This design was run with modified .lib files in place of the original ASAP7 PDK's. Gate delays, capacitances and power were changed (see the excerpt below), so these are not the results of the original ASAP7. The PDK's .lef, .gds and wire RC files are unchanged.

### src/rtl/fifo_stream_drain.sv
// Drains a synchronous FIFO into a registered valid/ready stream, tagging every
// PKTLEN-th word as last. A one-entry skid keeps the FIFO read independent of i_ready.
module fifo_stream_drain #(
    parameter int BW     = 8,
    parameter int PKTLEN = 4,
    parameter int LGPKT  = 8
) (
    input  logic          i_clk,
    input  logic          i_reset,
    input  logic          i_fifo_empty,
    input  logic [BW-1:0] i_fifo_data,
    output logic          o_fifo_rd,
    output logic          o_valid,
    input  logic          i_ready,
    output logic [BW-1:0] o_data,
    output logic          o_last
);

    logic             skid_vld;
    logic [BW-1:0]    skid_data;
    logic             skid_last;
    logic [LGPKT-1:0] word_cnt;
    logic             tag;
    logic             out_free;

    assign tag       = (word_cnt == LGPKT'(PKTLEN - 1));
    // The skid occupancy alone throttles reads, so i_ready never reaches o_fifo_rd.
    assign o_fifo_rd = !i_reset && !i_fifo_empty && !skid_vld;
    assign out_free  = !o_valid || i_ready;

    always_ff @(posedge i_clk or posedge i_reset) begin
        if (i_reset) begin
            word_cnt  <= '0;
            skid_vld  <= 1'b0;
            skid_data <= '0;
            skid_last <= 1'b0;
            o_valid   <= 1'b0;
            o_data    <= '0;
            o_last    <= 1'b0;
        end else begin
            if (o_fifo_rd)
                word_cnt <= tag ? '0 : word_cnt + LGPKT'(1);

            // Output stage: skid word has priority; it cannot coincide with a FIFO read.
            if (out_free) begin
                if (skid_vld) begin
                    o_valid  <= 1'b1;
                    o_data   <= skid_data;
                    o_last   <= skid_last;
                    skid_vld <= 1'b0;
                end else if (o_fifo_rd) begin
                    o_valid <= 1'b1;
                    o_data  <= i_fifo_data;
                    o_last  <= tag;
                end else begin
                    o_valid <= 1'b0;
                end
            end else if (o_fifo_rd) begin
                skid_vld  <= 1'b1;
                skid_data <= i_fifo_data;
                skid_last <= tag;
            end
        end
    end

endmodule
### config.mk
export PLATFORM = asap7
export DESIGN_NAME = fifo_stream_drain
export DESIGN_NICKNAME = d
export VERILOG_FILES = /design/src/rtl/fifo_stream_drain.sv
export SDC_FILE = /design/constraint.sdc
export NUM_CORES = 1
export LEC_CHECK = 0
export ABC_AREA = 1
export BC_NLDM_LIB_FILES = /design/modified/asap7sc7p5t_AO_RVT_FF_nldm_211120.lib /design/modified/asap7sc7p5t_INVBUF_RVT_FF_nldm_220122.lib /design/modified/asap7sc7p5t_OA_RVT_FF_nldm_211120.lib /design/modified/asap7sc7p5t_SIMPLE_RVT_FF_nldm_211120.lib /design/modified/asap7sc7p5t_SEQ_RVT_FF_nldm_220123.lib
export BUFFER_PORTS_ARGS = -buffer_cell BUFx4_ASAP7_75t_R
export CAP_MARGIN = 10
export CELL_PAD_IN_SITES_DETAIL_PLACEMENT = 1
export CELL_PAD_IN_SITES_GLOBAL_PLACEMENT = 1
export CORE_MARGIN = 2
export CORE_UTILIZATION = 50
export CORNER = BC
export DETAILED_ROUTE_END_ITERATION = 10
export MAX_ROUTING_LAYER = M5
export PLACE_DENSITY = 0.93
export SYNTH_ARGS = -nofsm -noshare
export SYNTH_HDL_FRONTEND = slang
export SYNTH_SLANG_ARGS = --single-unit
export TNS_END_PERCENT = 20
### constraint.sdc
# times in ps, capacitances in fF
create_clock -name i_clk -period 250 [get_ports i_clk]
set_clock_uncertainty 5 [all_clocks]
set_input_delay 12.5 -clock i_clk [delete_from_list [all_inputs] [get_ports i_clk]]
set_output_delay 12.5 -clock i_clk [all_outputs]
set_load 5 [all_outputs]
### asap7_excerpts/config.mk
# Some lines of asap7/config.mk
# A value set with ?= is a default, which the design's own settings replace.
export DONT_USE_CELLS          = *x1p*_ASAP7* *xp*_ASAP7*
export DONT_USE_CELLS          += SDF* ICG*
export IO_PLACER_H             ?= M4
export IO_PLACER_V             ?= M5
export MIN_ROUTING_LAYER       ?= M2
export MIN_CLK_ROUTING_LAYER   ?= M4
export MAX_ROUTING_LAYER       ?= M7
### asap7_excerpts/tech.lef
# Some lines of asap7/lef/asap7_tech_1x_201209.lef
LAYER M1
  TYPE ROUTING ;
  DIRECTION VERTICAL ;
  PITCH 0.036 ;
  WIDTH 0.018 ;
END M1
LAYER M2
  TYPE ROUTING ;
  DIRECTION HORIZONTAL ;
  WIDTH 0.018 ;
  PITCH 0.045 0.036 ;
END M2
LAYER M3
  TYPE ROUTING ;
  DIRECTION VERTICAL ;
  PITCH 0.036 ;
  WIDTH 0.018 ;
END M3
LAYER M4
  TYPE ROUTING ;
  DIRECTION HORIZONTAL ;
  PITCH 0.048 ;
  WIDTH 0.024 ;
END M4
LAYER M5
  TYPE ROUTING ;
  DIRECTION VERTICAL ;
  PITCH 0.048 ;
  WIDTH 0.024 ;
END M5
LAYER M6
  TYPE ROUTING ;
  DIRECTION HORIZONTAL ;
  PITCH 0.064 ;
  WIDTH 0.032 ;
END M6
LAYER M7
  TYPE ROUTING ;
  DIRECTION VERTICAL ;
  PITCH 0.064 ;
  WIDTH 0.032 ;
  TYPE ROUTING ;
  DIRECTION VERTICAL ;
END M7
# Some lines of asap7/lef/asap7sc7p5t_28_R_1x_220121a.lef
SITE asap7sc7p5t
  CLASS CORE ;
  SIZE 0.054 BY 0.270 ;
END asap7sc7p5t
### asap7_excerpts/setRC.tcl
# Some lines of asap7/setRC.tcl
# Resistance in kohm and capacitance in fF, per um of wire. Final timing uses extracted values instead.
set_layer_rc -layer M2 -resistance 4.62311E-02 -capacitance 1.84542E-01
set_layer_rc -layer M3 -resistance 3.63251E-02 -capacitance 1.53955E-01
set_layer_rc -layer M4 -resistance 2.03083E-02 -capacitance 1.89434E-01
set_layer_rc -layer M5 -resistance 1.93005E-02 -capacitance 1.71593E-01
set_layer_rc -layer M6 -resistance 1.18619E-02 -capacitance 1.76146E-01
set_layer_rc -layer M7 -resistance 1.25311E-02 -capacitance 1.47030E-01
set_wire_rc -signal -resistance 3.23151E-02 -capacitance 1.73323E-01
set_wire_rc -clock -resistance 5.13971E-02 -capacitance 1.44549E-01
### asap7_excerpts/modified/cells.lib
/* Modified .lib (not the original ASAP7 values) */
/* An excerpt, not the whole library; the values are the modified ones that the flow read. Cells:
   for some kinds of gate, the type with the most instances after synthesis of run 1. It also covers
   part of the worst setup path after synthesis of run 1. Delay tables are given for some arcs of
   that path, cut to the rows and columns near its slews and loads. Of an arc's conditions, only
   those that set its delay on the path are kept. The other tables are samples, cut to their first
   index points. Units and nominal conditions, the same in each file, are given once. Everything
   else is left out. */
/* /design/modified/asap7sc7p5t_AO_RVT_FF_nldm_211120.lib (modified) */
library (asap7sc7p5t_AO_RVT_FF_nldm_211120) {
  delay_model : table_lookup;
  capacitive_load_unit (1,ff);
  leakage_power_unit : "1pW";
  time_unit : "1ps";
  voltage_unit : "1V";
  input_threshold_pct_fall : 50;
  input_threshold_pct_rise : 50;
  nom_voltage : 0.77;
  output_threshold_pct_fall : 50;
  output_threshold_pct_rise : 50;
  slew_lower_threshold_pct_fall : 10;
  slew_lower_threshold_pct_rise : 10;
  slew_upper_threshold_pct_fall : 90;
  slew_upper_threshold_pct_rise : 90;
  lu_table_template (delay_template_7x7_x1) {
    variable_1 : input_net_transition;
    variable_2 : total_output_net_capacitance;
  }
  cell (AO21x1_ASAP7_75t_R) {
    area : 0.08748;
    leakage_power () {
      value : 63.9718;
    }
    pin (Y) {
      direction : output;
      function : "(A1 * A2) + (B)";
      timing () {
        related_pin : "A1";
        timing_sense : positive_unate;
        timing_type : combinational;
        cell_rise (delay_template_7x7_x1) {
          index_1 ("5, 10");
          index_2 ("0.72, 1.44, 2.88");
          values ( \
            "11.9363, 14.1383, 18.0824", \
            "12.7862, 14.9918, 18.9307" \
          );
        }
      }
    }
    pin (A1) {
      direction : input;
      capacitance : 0.502206;
    }
    pin (A2) {
      direction : input;
      capacitance : 0.51368;
    }
    pin (B) {
      direction : input;
      capacitance : 0.513915;
    }
  }
}
/* /design/modified/asap7sc7p5t_INVBUF_RVT_FF_nldm_220122.lib (modified) */
library (asap7sc7p5t_INVBUF_RVT_FF_nldm_211120) {
  lu_table_template (delay_template_7x7_x1) {
    variable_1 : input_net_transition;
    variable_2 : total_output_net_capacitance;
  }
  cell (BUFx12f_ASAP7_75t_R) {
    area : 0.26244;
    leakage_power () {
      value : 511.423;
    }
    pin (Y) {
      direction : output;
      function : "A";
    }
    pin (A) {
      direction : input;
      capacitance : 2.75786;
    }
  }
  cell (BUFx3_ASAP7_75t_R) {
    area : 0.08748;
    pin (Y) {
      direction : output;
      function : "A";
      timing () {
        related_pin : "A";
        timing_sense : positive_unate;
        timing_type : combinational;
        cell_rise (delay_template_7x7_x1) {
          index_1 ("5, 10, 20");
          index_2 ("5.76, 11.52, 23.04");
          values ( \
            "14.0666, 18.6904, 27.6362", \
            "15.368, 19.9852, 28.9323", \
            "17.7431, 22.3229, 31.2729" \
          );
        }
      }
    }
    pin (A) {
      direction : input;
      capacitance : 0.735124;
    }
  }
  cell (INVx1_ASAP7_75t_R) {
    area : 0.04374;
    leakage_power () {
      value : 30.6592;
    }
    pin (Y) {
      direction : output;
      function : "!A";
    }
    pin (A) {
      direction : input;
      capacitance : 0.533298;
    }
  }
  cell (INVx2_ASAP7_75t_R) {
    area : 0.05832;
    pin (Y) {
      direction : output;
      function : "!A";
      timing () {
        related_pin : "A";
        timing_sense : negative_unate;
        timing_type : combinational;
        cell_fall (delay_template_7x7_x1) {
          index_1 ("5, 10");
          index_2 ("1.44, 2.88, 5.76");
          values ( \
            "3.17672, 4.40514, 6.80826", \
            "3.96812, 5.46718, 7.92119" \
          );
        }
      }
    }
    pin (A) {
      direction : input;
      capacitance : 1.02995;
    }
  }
}
/* /design/modified/asap7sc7p5t_OA_RVT_FF_nldm_211120.lib (modified) */
library (asap7sc7p5t_OA_RVT_FF_nldm_211120) {
  lu_table_template (delay_template_7x7_x1) {
    variable_1 : input_net_transition;
    variable_2 : total_output_net_capacitance;
  }
  power_lut_template (power_template_7x7_x1) {
    variable_1 : input_transition_time;
    variable_2 : total_output_net_capacitance;
  }
  cell (OAI21x1_ASAP7_75t_R) {
    area : 0.11664;
    leakage_power () {
      value : 112.637;
    }
    pin (Y) {
      direction : output;
      function : "(!A1 * !A2) + (!B)";
      timing () {
        related_pin : "B";
        timing_sense : negative_unate;
        timing_type : combinational;
        when : "(!A1 * A2)";
        cell_rise (delay_template_7x7_x1) {
          index_1 ("5, 10, 20");
          index_2 ("0.72, 1.44, 2.88");
          values ( \
            "3.0704, 3.77002, 5.14966", \
            "3.92384, 4.8127, 6.28453", \
            "5.10626, 6.31526, 8.23827" \
          );
        }
      }
      internal_power () {
        related_pin : "B";
        when : "(!A1 * A2)";
        rise_power (power_template_7x7_x1) {
          index_1 ("5, 10");
          index_2 ("0.72, 1.44, 2.88");
          values ( \
            "0.484197, 0.49356, 0.506582", \
            "0.472981, 0.47863, 0.490567" \
          );
        }
      }
    }
    pin (A1) {
      direction : input;
      capacitance : 0.904623;
    }
    pin (A2) {
      direction : input;
      capacitance : 0.787612;
    }
    pin (B) {
      direction : input;
      capacitance : 1.00659;
    }
  }
}
/* /design/modified/asap7sc7p5t_SIMPLE_RVT_FF_nldm_211120.lib (modified) */
library (asap7sc7p5t_SIMPLE_RVT_FF_nldm_250407) {
  lu_table_template (delay_template_7x7) {
    variable_1 : input_net_transition;
    variable_2 : total_output_net_capacitance;
  }
  power_lut_template (power_template_7x7) {
    variable_1 : input_transition_time;
    variable_2 : total_output_net_capacitance;
  }
  cell (AND4x1_ASAP7_75t_R) {
    area : 0.10206;
    cell_leakage_power : 72.4103;
    leakage_power () {
      value : 72.4103;
    }
    pin (Y) {
      direction : output;
      function : "(A * B * C * D)";
      timing () {
        related_pin : "A";
        timing_sense : positive_unate;
        timing_type : combinational;
        cell_rise (delay_template_7x7) {
          index_1 ("5, 10");
          index_2 ("0.72, 1.44, 2.88");
          values ( \
            "13.7047, 15.7821, 19.2694", \
            "14.5382, 16.6146, 20.0932" \
          );
        }
      }
    }
    pin (A) {
      direction : input;
      capacitance : 0.486617;
    }
    pin (B) {
      direction : input;
      capacitance : 0.454256;
    }
    pin (C) {
      direction : input;
      capacitance : 0.452962;
    }
    pin (D) {
      direction : input;
      capacitance : 0.466241;
    }
  }
  cell (NAND2x1_ASAP7_75t_R) {
    area : 0.08748;
    cell_leakage_power : 99.311;
    leakage_power () {
      value : 99.311;
    }
    pin (Y) {
      direction : output;
      function : "(!A) + (!B)";
      internal_power () {
        related_pin : "B";
        rise_power (power_template_7x7) {
          index_1 ("5, 10, 20");
          index_2 ("0.72, 1.44");
          values ( \
            "0.253812, 0.277499", \
            "0.231492, 0.252042", \
            "0.223601, 0.235895" \
          );
        }
      }
    }
    pin (A) {
      direction : input;
      capacitance : 0.766076;
    }
    pin (B) {
      direction : input;
      capacitance : 0.76719;
    }
  }
  cell (NAND2x2_ASAP7_75t_R) {
    area : 0.1458;
    pin (Y) {
      direction : output;
      function : "(!A) + (!B)";
      timing () {
        related_pin : "B";
        timing_sense : negative_unate;
        timing_type : combinational;
        cell_rise (delay_template_7x7) {
          index_1 ("5, 10, 20");
          index_2 ("2.88, 5.76, 11.52");
          values ( \
            "4.72779, 6.96254, 11.294", \
            "5.62346, 7.86884, 12.2292", \
            "7.26029, 9.75408, 14.1288" \
          );
        }
      }
    }
    pin (A) {
      direction : input;
      capacitance : 1.49035;
    }
    pin (B) {
      direction : input;
      capacitance : 1.57745;
    }
  }
  cell (NOR2x1_ASAP7_75t_R) {
    area : 0.08748;
    cell_leakage_power : 45.4142;
    leakage_power () {
      value : 45.4142;
    }
    pin (Y) {
      direction : output;
      function : "(!A * !B)";
      timing () {
        related_pin : "A";
        timing_sense : negative_unate;
        timing_type : combinational;
        cell_rise (delay_template_7x7) {
          index_1 ("5, 10, 20");
          index_2 ("0.72, 1.44");
          values ( \
            "6.17799, 7.89804", \
            "7.28769, 9.06264", \
            "8.71734, 10.8336" \
          );
        }
      }
    }
    pin (A) {
      direction : input;
      capacitance : 1.14391;
    }
    pin (B) {
      direction : input;
      capacitance : 1.1594;
    }
  }
  cell (OR2x2_ASAP7_75t_R) {
    area : 0.08748;
    cell_leakage_power : 84.3712;
    leakage_power () {
      value : 84.3712;
    }
    pin (Y) {
      direction : output;
      function : "(A) + (B)";
      timing () {
        related_pin : "A";
        timing_sense : positive_unate;
        timing_type : combinational;
        cell_rise (delay_template_7x7) {
          index_1 ("5, 10, 20");
          index_2 ("1.44, 2.88");
          values ( \
            "9.2844, 10.8154", \
            "10.2989, 11.8258", \
            "12.2108, 13.7378" \
          );
        }
      }
    }
    pin (A) {
      direction : input;
      capacitance : 0.556895;
    }
    pin (B) {
      direction : input;
      capacitance : 0.554881;
    }
  }
  cell (TIEHIx1_ASAP7_75t_R) {
    area : 0.04374;
    cell_leakage_power : 1.19349;
    leakage_power () {
      value : 1.19349;
    }
    pin (H) {
      direction : output;
      function : "1";
    }
  }
  cell (XOR2x2_ASAP7_75t_R) {
    area : 0.16038;
    cell_leakage_power : 264.97;
    leakage_power () {
      value : 264.97;
    }
    pin (Y) {
      direction : output;
      function : "(A * !B) + (!A * B)";
      timing () {
        related_pin : "A";
        timing_sense : non_unate;
        timing_type : combinational;
        cell_rise (delay_template_7x7) {
          index_1 ("5, 10");
          index_2 ("1.44, 2.88");
          values ( \
            "13.1437, 14.6147", \
            "13.9786, 15.452" \
          );
        }
      }
    }
    pin (A) {
      direction : input;
      capacitance : 1.06553;
    }
    pin (B) {
      direction : input;
      capacitance : 1.15746;
    }
  }
}
/* /design/modified/asap7sc7p5t_SEQ_RVT_FF_nldm_220123.lib (modified) */
library (asap7sc7p5t_SEQ_RVT_FF_nldm_220123) {
  lu_table_template (delay_template_7x7) {
    variable_1 : input_net_transition;
    variable_2 : total_output_net_capacitance;
  }
  power_lut_template (passive_power_template_7x1) {
    variable_1 : input_transition_time;
  }
  cell (DFFASRHQNx1_ASAP7_75t_R) {
    area : 0.37908;
    leakage_power () {
      value : 192.578;
    }
    pin (QN) {
      direction : output;
      function : "IQN";
      timing () {
        related_pin : "CLK";
        timing_sense : non_unate;
        timing_type : rising_edge;
        cell_fall (delay_template_7x7) {
          index_1 ("5, 10");
          index_2 ("1.44, 2.88");
          values ( \
            "33.1614, 38.3404", \
            "34.4219, 39.6015" \
          );
        }
      }
    }
    pin (CLK) {
      direction : input;
      capacitance : 0.347175;
      internal_power () {
        when : "(!D * !RESETN * !SETN * !QN)";
        rise_power (passive_power_template_7x1) {
          index_1 ("5, 10");
          values ( \
            "0.2676, 0.263728" \
          );
        }
      }
    }
    pin (D) {
      direction : input;
      capacitance : 0.430166;
    }
    pin (RESETN) {
      direction : input;
      capacitance : 0.554007;
    }
    pin (SETN) {
      direction : input;
      capacitance : 0.803477;
    }
    ff (IQN,IQNN) {
      clear : "!SETN";
      clocked_on : "CLK";
      next_state : "!D";
      preset : "!RESETN";
    }
  }
}
Results with the modified .lib:
Yosys cells after proc, flatten, opt, wreduce, memory -nomap -nowiden. Cells that the tools add are included.

Register bits: 28. Bits in latches: 0. Bits in writable memories: 0. ROM bits: 0. Bits of input ports: 12. Output and inout port bits: 11. Logic and storage cells: 30. Memories: 0.

Add/sub/neg operators: 1. Multiply operators: 0. Div/mod/pow operators: 0. Order comparisons: 0. Equal/unequal tests: 1. Shifts and indexed selects: 0. Muxes and demuxes: 9. Bitwise gates (word level): 1. Reductions and logical operators: 11.

Operators with widths (number): 2-to-1 mux 8 bit (3); adder 8 x 1 -> 8 bit (second input constant) (1); equality test 8 x 2 -> 1 bit (second input constant) (1); 2-to-1 mux 1 bit (6); logical NOT 1 bit (4); AND reduction 2 bit (2); nonzero test 2 bit (2); logical AND 1 bit (2); logical OR 1 bit (1); NOT 1 bit (1).

Logic depth before layout (Yosys ltp). Gate-level depths: netlist of run 1.

Depth after elaboration: 5. Mapped depth: 9.

Least setup slack after synthesis of run 1. OpenSTA, ideal clock, no wires.

Path type: reg-to-reg. Start: register skid_vld. End: register o_data[4]. Setup time: 12.1 ps. Arrival: 91.7 ps. Path slack: 141.2 ps. Cell stages (with the launch flop): 9. Buffers on the path: 1. Path through: DFFASRHQNx1 -> NAND2x1 -> INVx2 -> NAND2x2 -> NAND2x1 -> NAND2x2 -> BUFx3 -> NAND2x1 -> OAI21x1.

Cells in the longest elaborated chain, start to end: 4. Elaborated cells between the ends (all ways): 5. Classes of those cells: mux: 1; reduce/logical: 4.

Ends and longest elaborated chain: start: declaration (line 19) `logic skid_vld;`; start signal: assignment (line 34) `skid_vld <= 1'b0;`; start signal: assignment (line 50) `skid_vld <= 1'b0;`; start signal: assignment (line 59) `skid_vld <= 1'b1;`; logical NOT 1 bit (line 28) `assign o_fifo_rd = !i_reset && !i_fifo_empty && !skid_vld;`; logical AND 1 bit (line 28); nonzero test 2 bit (no line); AND reduction 2 bit (no line); end signal: assignment (line 48) `o_data <= skid_data;`; end signal: assignment (line 53) `o_data <= i_fifo_data;`; end: declaration (line 15) `output logic [BW-1:0] o_data,`.

Several ways; a longest one is shown, not always the timed one. A chain may end at the register's enable or synchronous reset.

Final worst setup path of run 1.
Start: register skid_vld. End: output port o_fifo_rd.

Cells in the longest elaborated chain, start to end: 2.

Ends and longest elaborated chain: logical NOT 1 bit (line 28); logical AND 1 bit (line 28); end: declaration (line 12) `output logic o_fifo_rd,`.

No other way between the ends.

The excerpt's cells in the synthesized netlist of run 1.
Instances and area: NAND2x1 (number 47, total area 4.112 sq um); INVx1 (number 42, total area 1.837 sq um); DFFASRHQNx1 (number 28, total area 10.614 sq um); OAI21x1 (number 25, total area 2.916 sq um); XOR2x2 (number 7, total area 1.123 sq um); NOR2x1 (number 4, total area 0.350 sq um); NAND2x2 (number 3, total area 0.437 sq um); OR2x2 (number 3, total area 0.262 sq um); BUFx12f (number 2, total area 0.525 sq um); BUFx3 (number 2, total area 0.175 sq um); INVx2 (number 2, total area 0.117 sq um); AND4x1 (number 1, total area 0.102 sq um); AO21x1 (number 1, total area 0.087 sq um); TIEHIx1 (number 1, total area 0.044 sq um); other types (5) (number 19, total area 2.362 sq um); total (number 187, total area 25.063 sq um).

Worst setup path after synthesis of run 1, arc by arc. OpenSTA, ideal clock, no wires.

Path type: reg-to-reg. Clock arrival at the launching flip-flop: 0.0 ps.

Arcs: DFFASRHQNx1 (arc CLK -> QN, transitions rise -> fall, slew at the input 0.0 ps, fanout 3, output load 2.22 fF, arc delay 34.7 ps, output arrival 34.7 ps); NAND2x1 (arc A -> Y, transitions fall -> rise, slew at the input 19.1 ps, fanout 1, output load 1.03 fF, arc delay 7.3 ps, output arrival 42.0 ps); INVx2 (arc A -> Y, transitions rise -> fall, slew at the input 7.9 ps, fanout 1, output load 1.58 fF, arc delay 3.8 ps, output arrival 45.8 ps); NAND2x2 (arc B -> Y, transitions fall -> rise, slew at the input 4.3 ps, fanout 5, output load 3.46 fF, arc delay 5.0 ps, output arrival 50.8 ps); NAND2x1 (arc B -> Y, transitions rise -> fall, slew at the input 11.5 ps, fanout 2, output load 2.59 fF, arc delay 6.1 ps, output arrival 56.9 ps); NAND2x2 (arc B -> Y, transitions fall -> rise, slew at the input 8.8 ps, fanout 9, output load 6.86 fF, arc delay 8.5 ps, output arrival 65.4 ps); BUFx3 (arc A -> Y, transitions rise -> rise, slew at the input 14.4 ps, fanout 10, output load 8.77 fF, arc delay 18.8 ps, output arrival 84.2 ps); NAND2x1 (arc B -> Y, transitions rise -> fall, slew at the input 17.9 ps, fanout 1, output load 1.01 fF, arc delay 4.6 ps, output arrival 88.8 ps); OAI21x1 (arc B -> Y, transitions fall -> rise, slew at the input 5.8 ps, fanout 1, output load 0.43 fF, arc delay 2.9 ps, output arrival 91.7 ps).

Arrival: 91.7 ps. Required time: 232.9 ps. Path slack: 141.2 ps.

Results with the modified .lib:
==> results_dict.tcl, run 1 <==
set metrics [dict create \
    status "finished clean" \
    r2r_slack_ps 98 \
    grt.overflow.total 0 \
    mostFrequentLayoutCell "NAND2x1" \
    crit_path_end_kind "output port" \
    vias_per_cell 5.36 \
    gp_congestion 0.585 \
    drt-pass1-iter-count 3 \
    rows 25 \
    yosysWarningCount 1 \
    die_y_microns 11.1 \
    track_usage_pct 6.29 \
    ctsResizeCount 0 \
    port_buffers 22 \
    fin_nets 266 \
    grt_pass1_vias 1603 \
    highest_layer "M5" \
    ys_types 19 \
    pre_cts_ws_ps 101 \
    max_stage_delay_ps 70 \
    slew_headroom_pct 73.9 \
    ir_worst_vdd_v 0.00381 \
    slowest_stage "DFFASRHQNx1" \
    critical_path_arrival_ps 168 \
    synthCells 187 \
    antenna_left 0 \
    hold_violations 0 \
    path_clk_slew_ps 24 \
    area_growth_pct 23.1 \
    clk_latency_ps 31 \
    wl_m3_microns 246 \
    path_cells "NAND2x1, INVx2, NAND2x2, INVx1, BUFx4" \
    setup_viol 0 \
    fin_ws_ps 64.9 \
    htreeDepth 1 \
    mostFrequentLayoutCells "47 x NAND2x1, 42 x INVx1, 28 x DFFASRHQNx1, 28 x TIEHIx1, 25 x OAI21x1" \
    min_period_ps 185 \
    ys_seq_area_share_pct 42.4 \
    rr_worst_depth 7 \
    ys_ff_latch 28 \
    drc 0 \
    report.final.slew_viol_count 0 \
    drtIter0Drc 34 \
    path_class "register to output port" \
    crit_required_ps 233 \
    r2r-end "o_data[0]$_DFFE_PP0P_" \
    max_cap_viol_count 0 \
    m4_wirelength_microns 25 \
    dr_total_vias 1624 \
    path_max_fanout 21 \
    dp_hpwl_microns 327 \
    cts_tree "done" \
    cp-endpoint "o_fifo_rd" \
    crit_path_start_kind "register" \
    cts_buffers 3 \
    seq_area_sq_um 10.6 \
    core_area_sq_um 47.4 \
    wl_m2_microns 177 \
    power_density_mw_per_mm2 18600 \
    die_w_microns 11.1 \
    max_freq_mhz 5400 \
    tns_ps 0 \
    hold_buffers 19 \
    clk_path_buf_depth 2 \
    regToRegStartpoint "skid_vld$_DFFE_PP0P_" \
    die-area_sq_um 123 \
    start_util_pct 52.9 \
    hp-class "input port to register" \
    netlist_area_sq_um 25.1 \
    clock_sinks 28 \
    multiInputGateArea_sq_um 11.6 \
    fillers 387 \
    wl_per_cell_microns 1.53 \
    ios 23 \
    critPathLaunch "skid_vld$_DFFE_PP0P_" \
    grt_pass1_wl_microns 770 \
    post-cts-setup-buffers 0 \
    diodes 0 \
    syn_avg_cell_area_sq_um 0.134 \
    root_buffer "BUFx2" \
    wl_microns 463 \
    grt_max_degree 30 \
    power_leakage_nw 17.5 \
    drive_gt1_share_pct 27.7 \
    final.period_utilization_pct 74.0 \
    rsz0062_at_grt "false" \
    worst_slew_pin_slew_ps 83.5 \
]
[cells in the mapped netlist]
cell | instances | area (sq um)
NAND2x1 | 47 | 4.11
INVx1 | 42 | 1.84
DFFASRHQNx1 | 28 | 10.6
OAI21x1 | 25 | 2.92
OA21x2 | 8 | 0.816
XOR2x2 | 7 | 1.12
NAND3x1 | 6 | 0.962
NOR2x1 | 4 | 0.350
NAND2x2 | 3 | 0.437
OR2x2 | 3 | 0.262
BUFx12f | 2 | 0.525
BUFx2 | 2 | 0.146
BUFx3 | 2 | 0.175
INVx2 | 2 | 0.117
OR2x6 | 2 | 0.350
AND4x1 | 1 | 0.102
AO21x1 | 1 | 0.0875
OR3x1 | 1 | 0.0875
TIEHIx1 | 1 | 0.0437
[power breakdown]
part           switching [mW]  total (mW)  internal (mW)
combinational           0.143       0.296          0.153
clock                  0.0406      0.0800         0.0394
sequential             0.0337       0.198          0.164
[flip-flops by register name, indices dropped and copies added (netlist names)]
signal	cells
o_data	8
o_last	1
o_valid	1
skid_data	8
skid_last	1
skid_vld	1
word_cnt	8
[per-stage QoR]
stage	instance area [sq um]	hold WS [ps]	instances	total power [mW]	utilization, %
6_report	30.9	2.10	303	0.574	65.1
5_1_grt	30.9	1.13	303	0.598	65.1
3_3_place_gp	29.1	20.9	280	0.483	61.4
3_5_place_dp	29.1	21.3	280	0.489	61.4
4_1_cts	30.9	0.0823	303	0.577	65.1
2_1_floorplan	26.2	5.47	214	0.429	-
[how the worst min path moves through the flow]
stage / start / to / slack, ps / cells after the start
after CTS: i_fifo_empty / word_cnt[2]$_DFFE_PP0P_ / 0.08 / 6
after global placement: i_fifo_data[4] / skid_data[4]$_DFFE_PP0P_ / 21 / 3
after detailed placement: i_fifo_data[4] / skid_data[4]$_DFFE_PP0P_ / 21 / 3
final: i_fifo_empty / word_cnt[2]$_DFFE_PP0P_ / 2 / 6
after global routing: i_fifo_empty / word_cnt[2]$_DFFE_PP0P_ / 1 / 6
after floorplan: i_fifo_data[0] / skid_data[0]$_DFFE_PP0P_ / 5 / 2
[layout make-up]
class	count	share of cell area (%)
multi-input combinational	108	37.6
sequential	28	34.4
timing repair buffer	41	11.8
inverter	44	6.33
tap	50	4.73
tie	28	3.97
clock buffer	4	1.18
[critical path, delay by kind of cell, from the launching register on]
kind	cells	cell delay (ps)
flops	1	70
buf+inv	3	38
simple gates	2	24
[layer usage]
| metal | GRT usage (%) | up-vias |
|---|---|---|
| M1 | - | 656 |
| M2 | 10.0 | 894 |
| M3 | 10.7 | 61 |
| M4 | 0.881 | 13 |
| M5 | 1.61 | 0 |
| M6 | - | 0 |
| M7 | - | - |
[cells by family (layout without fill, tap and decap cells)]
logic type | count (synthesis) | in the layout | share of synthesized area, %
simple gates | 67 | 67 | 26.6
buf+inv | 50 | 89 | 11.2
compound gates | 34 | 34 | 15.2
flops | 28 | 28 | 42.4
xor+xnor | 7 | 7 | 4.48
other cells | 1 | 28 | 0.175
No activity file was read; power rests on OpenSTA's default activity.
==> run 2: changes to the inputs <==
--- a/config.mk
+++ b/config.mk
@@ -12,11 +12,11 @@
 export CELL_PAD_IN_SITES_DETAIL_PLACEMENT = 1
 export CELL_PAD_IN_SITES_GLOBAL_PLACEMENT = 1
 export CORE_MARGIN = 2
-export CORE_UTILIZATION = 50
+export CORE_UTILIZATION = 42
 export CORNER = BC
 export DETAILED_ROUTE_END_ITERATION = 10
 export MAX_ROUTING_LAYER = M5
-export PLACE_DENSITY = 0.93
+export PLACE_DENSITY = 0.84
 export SYNTH_ARGS = -nofsm -noshare
 export SYNTH_HDL_FRONTEND = slang
 export SYNTH_SLANG_ARGS = --single-unit
==> constraint.sdc (replaced) <==
# times in ps, capacitances in fF
create_clock -name i_clk -period 152 [get_ports i_clk]
set_clock_uncertainty 5 [all_clocks]
set_input_delay 7.6 -clock i_clk [delete_from_list [all_inputs] [get_ports i_clk]]
set_output_delay 7.6 -clock i_clk [all_outputs]
set_load 5 [all_outputs]
Results with the modified .lib:
==> run 2 against run 1 <==
Against the previous run:
- clock power up 47%
- count of clock-buffer cells in the layout unchanged
- core utilization down 11 points
- critical path depth unchanged
- first-iteration DRC count up 41%
- sequential share of layout area down 0.87 points
- die area up 12%
- critical path type unchanged
- final area up 2.6%
- largest cell class unchanged
- global-route usage down 0.81 points
==> results_dict.tcl, run 2 (synthesis results as in run 1) <==
set metrics [dict create \
    status "finished clean" \
    max_freq_mhz 7710 \
    vias_per_cell 5.02 \
    slew_headroom_pct 86.5 \
    setup_viol 0 \
    area_growth_pct 26.3 \
    root_buffer "BUFx2" \
    die_w_microns 11.7 \
    dr_total_vias 1597 \
    rsz0062_at_grt "false" \
    final.period_utilization_pct 85.3 \
    max_cap_viol_count 0 \
    path_clk_slew_ps 23 \
    netSwitchingFraction_pct 37.9 \
    p_int_uw 579 \
    drc 0 \
    rows 28 \
    ios 23 \
    wl_per_cell_microns 1.38 \
    r2r_slack_ps 42 \
    mostFrequentLayoutCell "NAND2x1" \
    hp-class "input port to register" \
    grt_max_degree 29 \
    hold_end "o_data[2]$_DFFE_PP0P_" \
    fin_nets 275 \
    r2r-end "o_data[0]$_DFFE_PP0P_" \
    max_stage_delay_ps 38 \
    grt_pass1_vias 1637 \
    pwr-share-clk_pct 12.6 \
    antenna_left 0 \
    dp_hpwl_microns 325 \
    clk_latency_ps 30 \
    die_y_microns 11.7 \
    start_util_pct 43.2 \
    crit_path_start_kind "register" \
    critical_path_arrival_ps 117 \
    power_leakage_nw 18.0 \
    clock_sinks 28 \
    grt.overflow.total 0 \
    track_usage_pct 5.48 \
    reg_top3 "o_data (8), skid_data (8), word_cnt (8)" \
    core_area_sq_um 58.0 \
    pre_cts_ws_ps 44.0 \
    path_cells "NAND2x1, INVx2, NAND2x2, INVx1, BUFx4" \
    htreeDepth 1 \
    gp_congestion 0.563 \
    die-area_sq_um 137 \
    diodes 0 \
    seq_power_share_pct 34.4 \
    hold_depth 5 \
    worst_slew_pin_slew_ps 43.1 \
    power_density_mw_per_mm2 29500 \
    final_util_pct 54.6 \
    min_period_ps 130 \
    port_buffers 22 \
    tns_ps 0 \
    path_class "register to output port" \
    mostFrequentLayoutCells "47 x NAND2x1, 42 x INVx1, 29 x BUFx2, 28 x DFFASRHQNx1, 28 x TIEHIx1" \
    regToRegStartpoint "skid_vld$_DFFE_PP0P_" \
    cts_tree "done" \
    clk_path_buf_depth 2 \
    drt-pass1-iter-count 2 \
    hold_violations 0 \
    slowest_stage "DFFASRHQNx1" \
    drive_gt1_share_pct 30.2 \
    rr_worst_depth 5 \
    crit_path_end_kind "output port" \
    crit_required_ps 139 \
    fin_ws_ps 22.3 \
    fillers 438 \
    grt_pass1_wl_microns 762 \
    drtIter0Drc 48 \
    wl_microns 440 \
    p_switching_uw 353 \
    report.final.slew_viol_count 0 \
    hp-start "i_fifo_data[2]" \
    comb_power_share_pct 52.9 \
    cts_buffers 3 \
    p_total_uw 932 \
    path_max_fanout 6 \
    ir_worst_vdd_v 0.00543 \
]
==> run 2: cell types whose count changed in the layout (fill, tap and decap cells not counted), sizes merged <==
cell | previous run | this run
BUF | 45 | 54
==> run 2: repair_timing <==
item                                   CTS  global route
setup buffers                            0             0
gates resized for setup                  0             0
hold buffers                            23             3
endpoints found under the hold margin   53             3
==> run 2: power by group through the flow <==
stage	clock, mW	sequential, mW	combinational, mW
6_report	0.118	0.321	0.494
4_1_cts	0.119	0.322	0.495
2_1_floorplan	0	0.320	0.386
3_5_place_dp	0	0.328	0.476
3_3_place_gp	0	0.327	0.471
5_1_grt	0.128	0.327	0.521
==> run 2: stage by stage <==
step           hold slack [ps]  std cells  area, sq um
3_3_place_gp              16.0        288         29.5
3_5_place_dp              16.4        288         29.5
2_1_floorplan            0.571        214         26.2
6_report                  1.78        318         31.7
4_1_cts                  0.566        315         31.4
5_1_grt                  0.154        318         31.7
==> run 2: per-layer routing <==
metal | wire, microns | global-route usage [%]
M2 | 193 | 9.67
M3 | 208 | 8.42
M4 | 23 | 1.05
M5 | 14 | 1.23
M6 | 0 | -
M7 | 0 | -
==> run 2: layout make-up <==
class / count / area, sq um / area share, %
clock buffer: 4 / 0.306 / 0.967
inverter: 44 / 1.95 / 6.17
multi-input combinational: 108 / 11.6 / 36.7
tap: 56 / 1.63 / 5.16
sequential: 28 / 10.6 / 33.5
tie: 28 / 1.22 / 3.87
timing repair buffer: 50 / 4.32 / 13.6
==> run 2: how the worst max path moves through the flow <==
stage,startpoint,to,depth (start not counted)
2_1_floorplan,skid_vld$_DFFE_PP0P_,o_data[4]$_DFFE_PP0P_,8
3_3_place_gp,skid_vld$_DFFE_PP0P_,o_data[4]$_DFFE_PP0P_,5
3_5_place_dp,skid_vld$_DFFE_PP0P_,o_data[0]$_DFFE_PP0P_,7
4_1_cts,skid_vld$_DFFE_PP0P_,o_fifo_rd,5
5_1_grt,skid_vld$_DFFE_PP0P_,o_fifo_rd,5
6_report,skid_vld$_DFFE_PP0P_,o_fifo_rd,5
==> run 2: worst max-delay path, delay by kind of cell (launching register included) <==
kind	cells	cell delay [ps]
and+or+nand+nor	2	13
DFF	1	38
buffers and inverters	3	34
==> run 3: changes to the inputs <==
--- a/config.mk
+++ b/config.mk
@@ -16,7 +16,7 @@
 export CORNER = BC
 export DETAILED_ROUTE_END_ITERATION = 10
 export MAX_ROUTING_LAYER = M5
-export PLACE_DENSITY = 0.84
+export PLACE_DENSITY_LB_ADDON = 0.1
 export SYNTH_ARGS = -nofsm -noshare
 export SYNTH_HDL_FRONTEND = slang
 export SYNTH_SLANG_ARGS = --single-unit
Results with the modified .lib:
==> run 3 against run 2 <==
Against the previous run:
- register-to-register slack about the same
- combinational power about the same
- first-iteration DRC count is 96% lower
- core utilization decreased by 0.28 points
- via count is 1.2% higher
- largest cell class unchanged
==> results_dict.tcl, run 3 (synthesis results as in run 1) <==
set metrics [dict create \
    status "finished clean" \
    reg_top3 "o_data (8), skid_data (8), word_cnt (8)" \
    hp-class "input port to register" \
    path_clk_slew_ps 25 \
    diodes 0 \
    wl_m2_microns 186 \
    wl_m3_microns 227 \
    path_class "register to output port" \
    tns_ps 0 \
    cts_buffers 3 \
    die-area_sq_um 137 \
    drtIter0Drc 2 \
    mostFrequentLayoutCells "47 x NAND2x1, 42 x INVx1, 28 x DFFASRHQNx1, 28 x TIEHIx1, 26 x BUFx2" \
    min_period_ps 132 \
    track_usage_pct 5.44 \
    hold_violations 0 \
    slew_headroom_pct 86.7 \
    report.final.slew_viol_count 0 \
    rows 28 \
    wl_per_cell_microns 1.45 \
    crit_path_end_kind "output port" \
    power_density_mw_per_mm2 30200 \
    vias_per_cell 5.13 \
    clock_sinks 28 \
    grt_max_degree 29 \
    critical_path_arrival_ps 119 \
    wl_microns 456 \
    clk_path_buf_depth 2 \
    crit_path_start_kind "register" \
    antenna_left 0 \
    worst_slew_pin_slew_ps 42.6 \
    power_leakage_nw 17.9 \
    stdcell_count 315 \
    fin_nets 272 \
    mostFrequentLayoutCell "NAND2x1" \
    ctsResizeCount 0 \
    max_cap_viol_count 0 \
    dr_total_vias 1616 \
    core_area_sq_um 58.0 \
    grt_pass1_vias 1682 \
    rr_worst_depth 5 \
    start_util_pct 43.2 \
    p_total_uw 950 \
    port_buffers 22 \
    setup_viol 0 \
    grt_pass1_wl_microns 755 \
    area_growth_pct 25.7 \
    gp_congestion 0.575 \
    m4_wirelength_microns 31 \
    rsz0062_at_grt "false" \
    die_w_microns 11.7 \
    final.period_utilization_pct 86.6 \
    cts_tree "done" \
    final_util_pct 54.3 \
    drive_gt1_share_pct 29.3 \
    crit_required_ps 139 \
    die_y_microns 11.7 \
    drt-pass1-iter-count 2 \
    htreeDepth 1 \
    grt.overflow.total 0 \
    max_freq_mhz 7600 \
    clk_latency_ps 31 \
    dp_hpwl_microns 328 \
    root_buffer "BUFx2" \
    drc 0 \
    ir_worst_vdd_v 0.00681 \
    hold_depth 5 \
    r2r_slack_ps 41 \
    path_max_fanout 6 \
    ios 23 \
    post-place-cells 288 \
]
-- run 3: worst max-delay path, stage by stage (launching register included) --
cell and delay (ps):
DFFASRHQNx1 39, NAND2x1 7, INVx2 4, NAND2x2 7, INVx1 10, BUFx4 21
-- run 3: layout make-up --
cell class	count	area, sq um
Multi-Input combinational cell	108	11.6
Clock buffer	4	0.365
Sequential cell	28	10.6
Tap cell	56	1.63
Tie cell	28	1.22
Fill cell	442	26.5
Timing Repair Buffer	47	4.10
Inverter	44	1.95
-- run 3: power breakdown --
part | leakage (nW) | switching (mW) | internal [mW] | total [mW]
clock network | 0.256 | 0.0708 | 0.0648 | 0.136
registers | 3.15 | 0.0511 | 0.270 | 0.321
logic | 14.5 | 0.237 | 0.256 | 0.493
total | 17.9 | 0.359 | 0.591 | 0.950
-- run 3: repair_timing --
action,in CTS,in global routing
hold buffers,22,1
endpoints found under the hold margin,53,1
setup buffers,0,0
-- run 3: metal layers --
metal	up-vias	GRT usage, %	share of wire [%]
M5	0	0.961	2.4
M1	668	-	-
M6	0	-	0
M3	55	8.84	50
M7	-	-	0
M4	9	1.61	6.8
M2	884	8.77	41
-- run 3: path summary, 6_finish.rpt --
kind                                            end             startpoint
setup / recovery                          o_fifo_rd   skid_vld$_DFFE_PP0P_
hold / removal                o_data[7]$_DFFE_PP0P_         i_fifo_data[7]
setup reg to reg              o_data[4]$_DFFE_PP0P_   skid_vld$_DFFE_PP0P_
hold reg to reg               skid_last$_DFFE_PP0P_  skid_last$_DFFE_PP0P_
max in group asynchronous  skid_data[4]$_DFFE_PP0P_                i_reset
min in group asynchronous   word_cnt[5]$_DFFE_PP0P_                i_reset
-- run 3: through the flow --
step                      worst slack, ps  hold slack (ps)  instance area (sq um)
after detailed placement             42.9             16.1                   29.5
after global routing                 15.3            0.476                   31.5
after CTS                            19.6           0.0652                   31.4
after floorplan                      43.2            0.571                   26.2
after global placement               44.6             15.9                   29.5
final                                20.4            0.996                   31.5
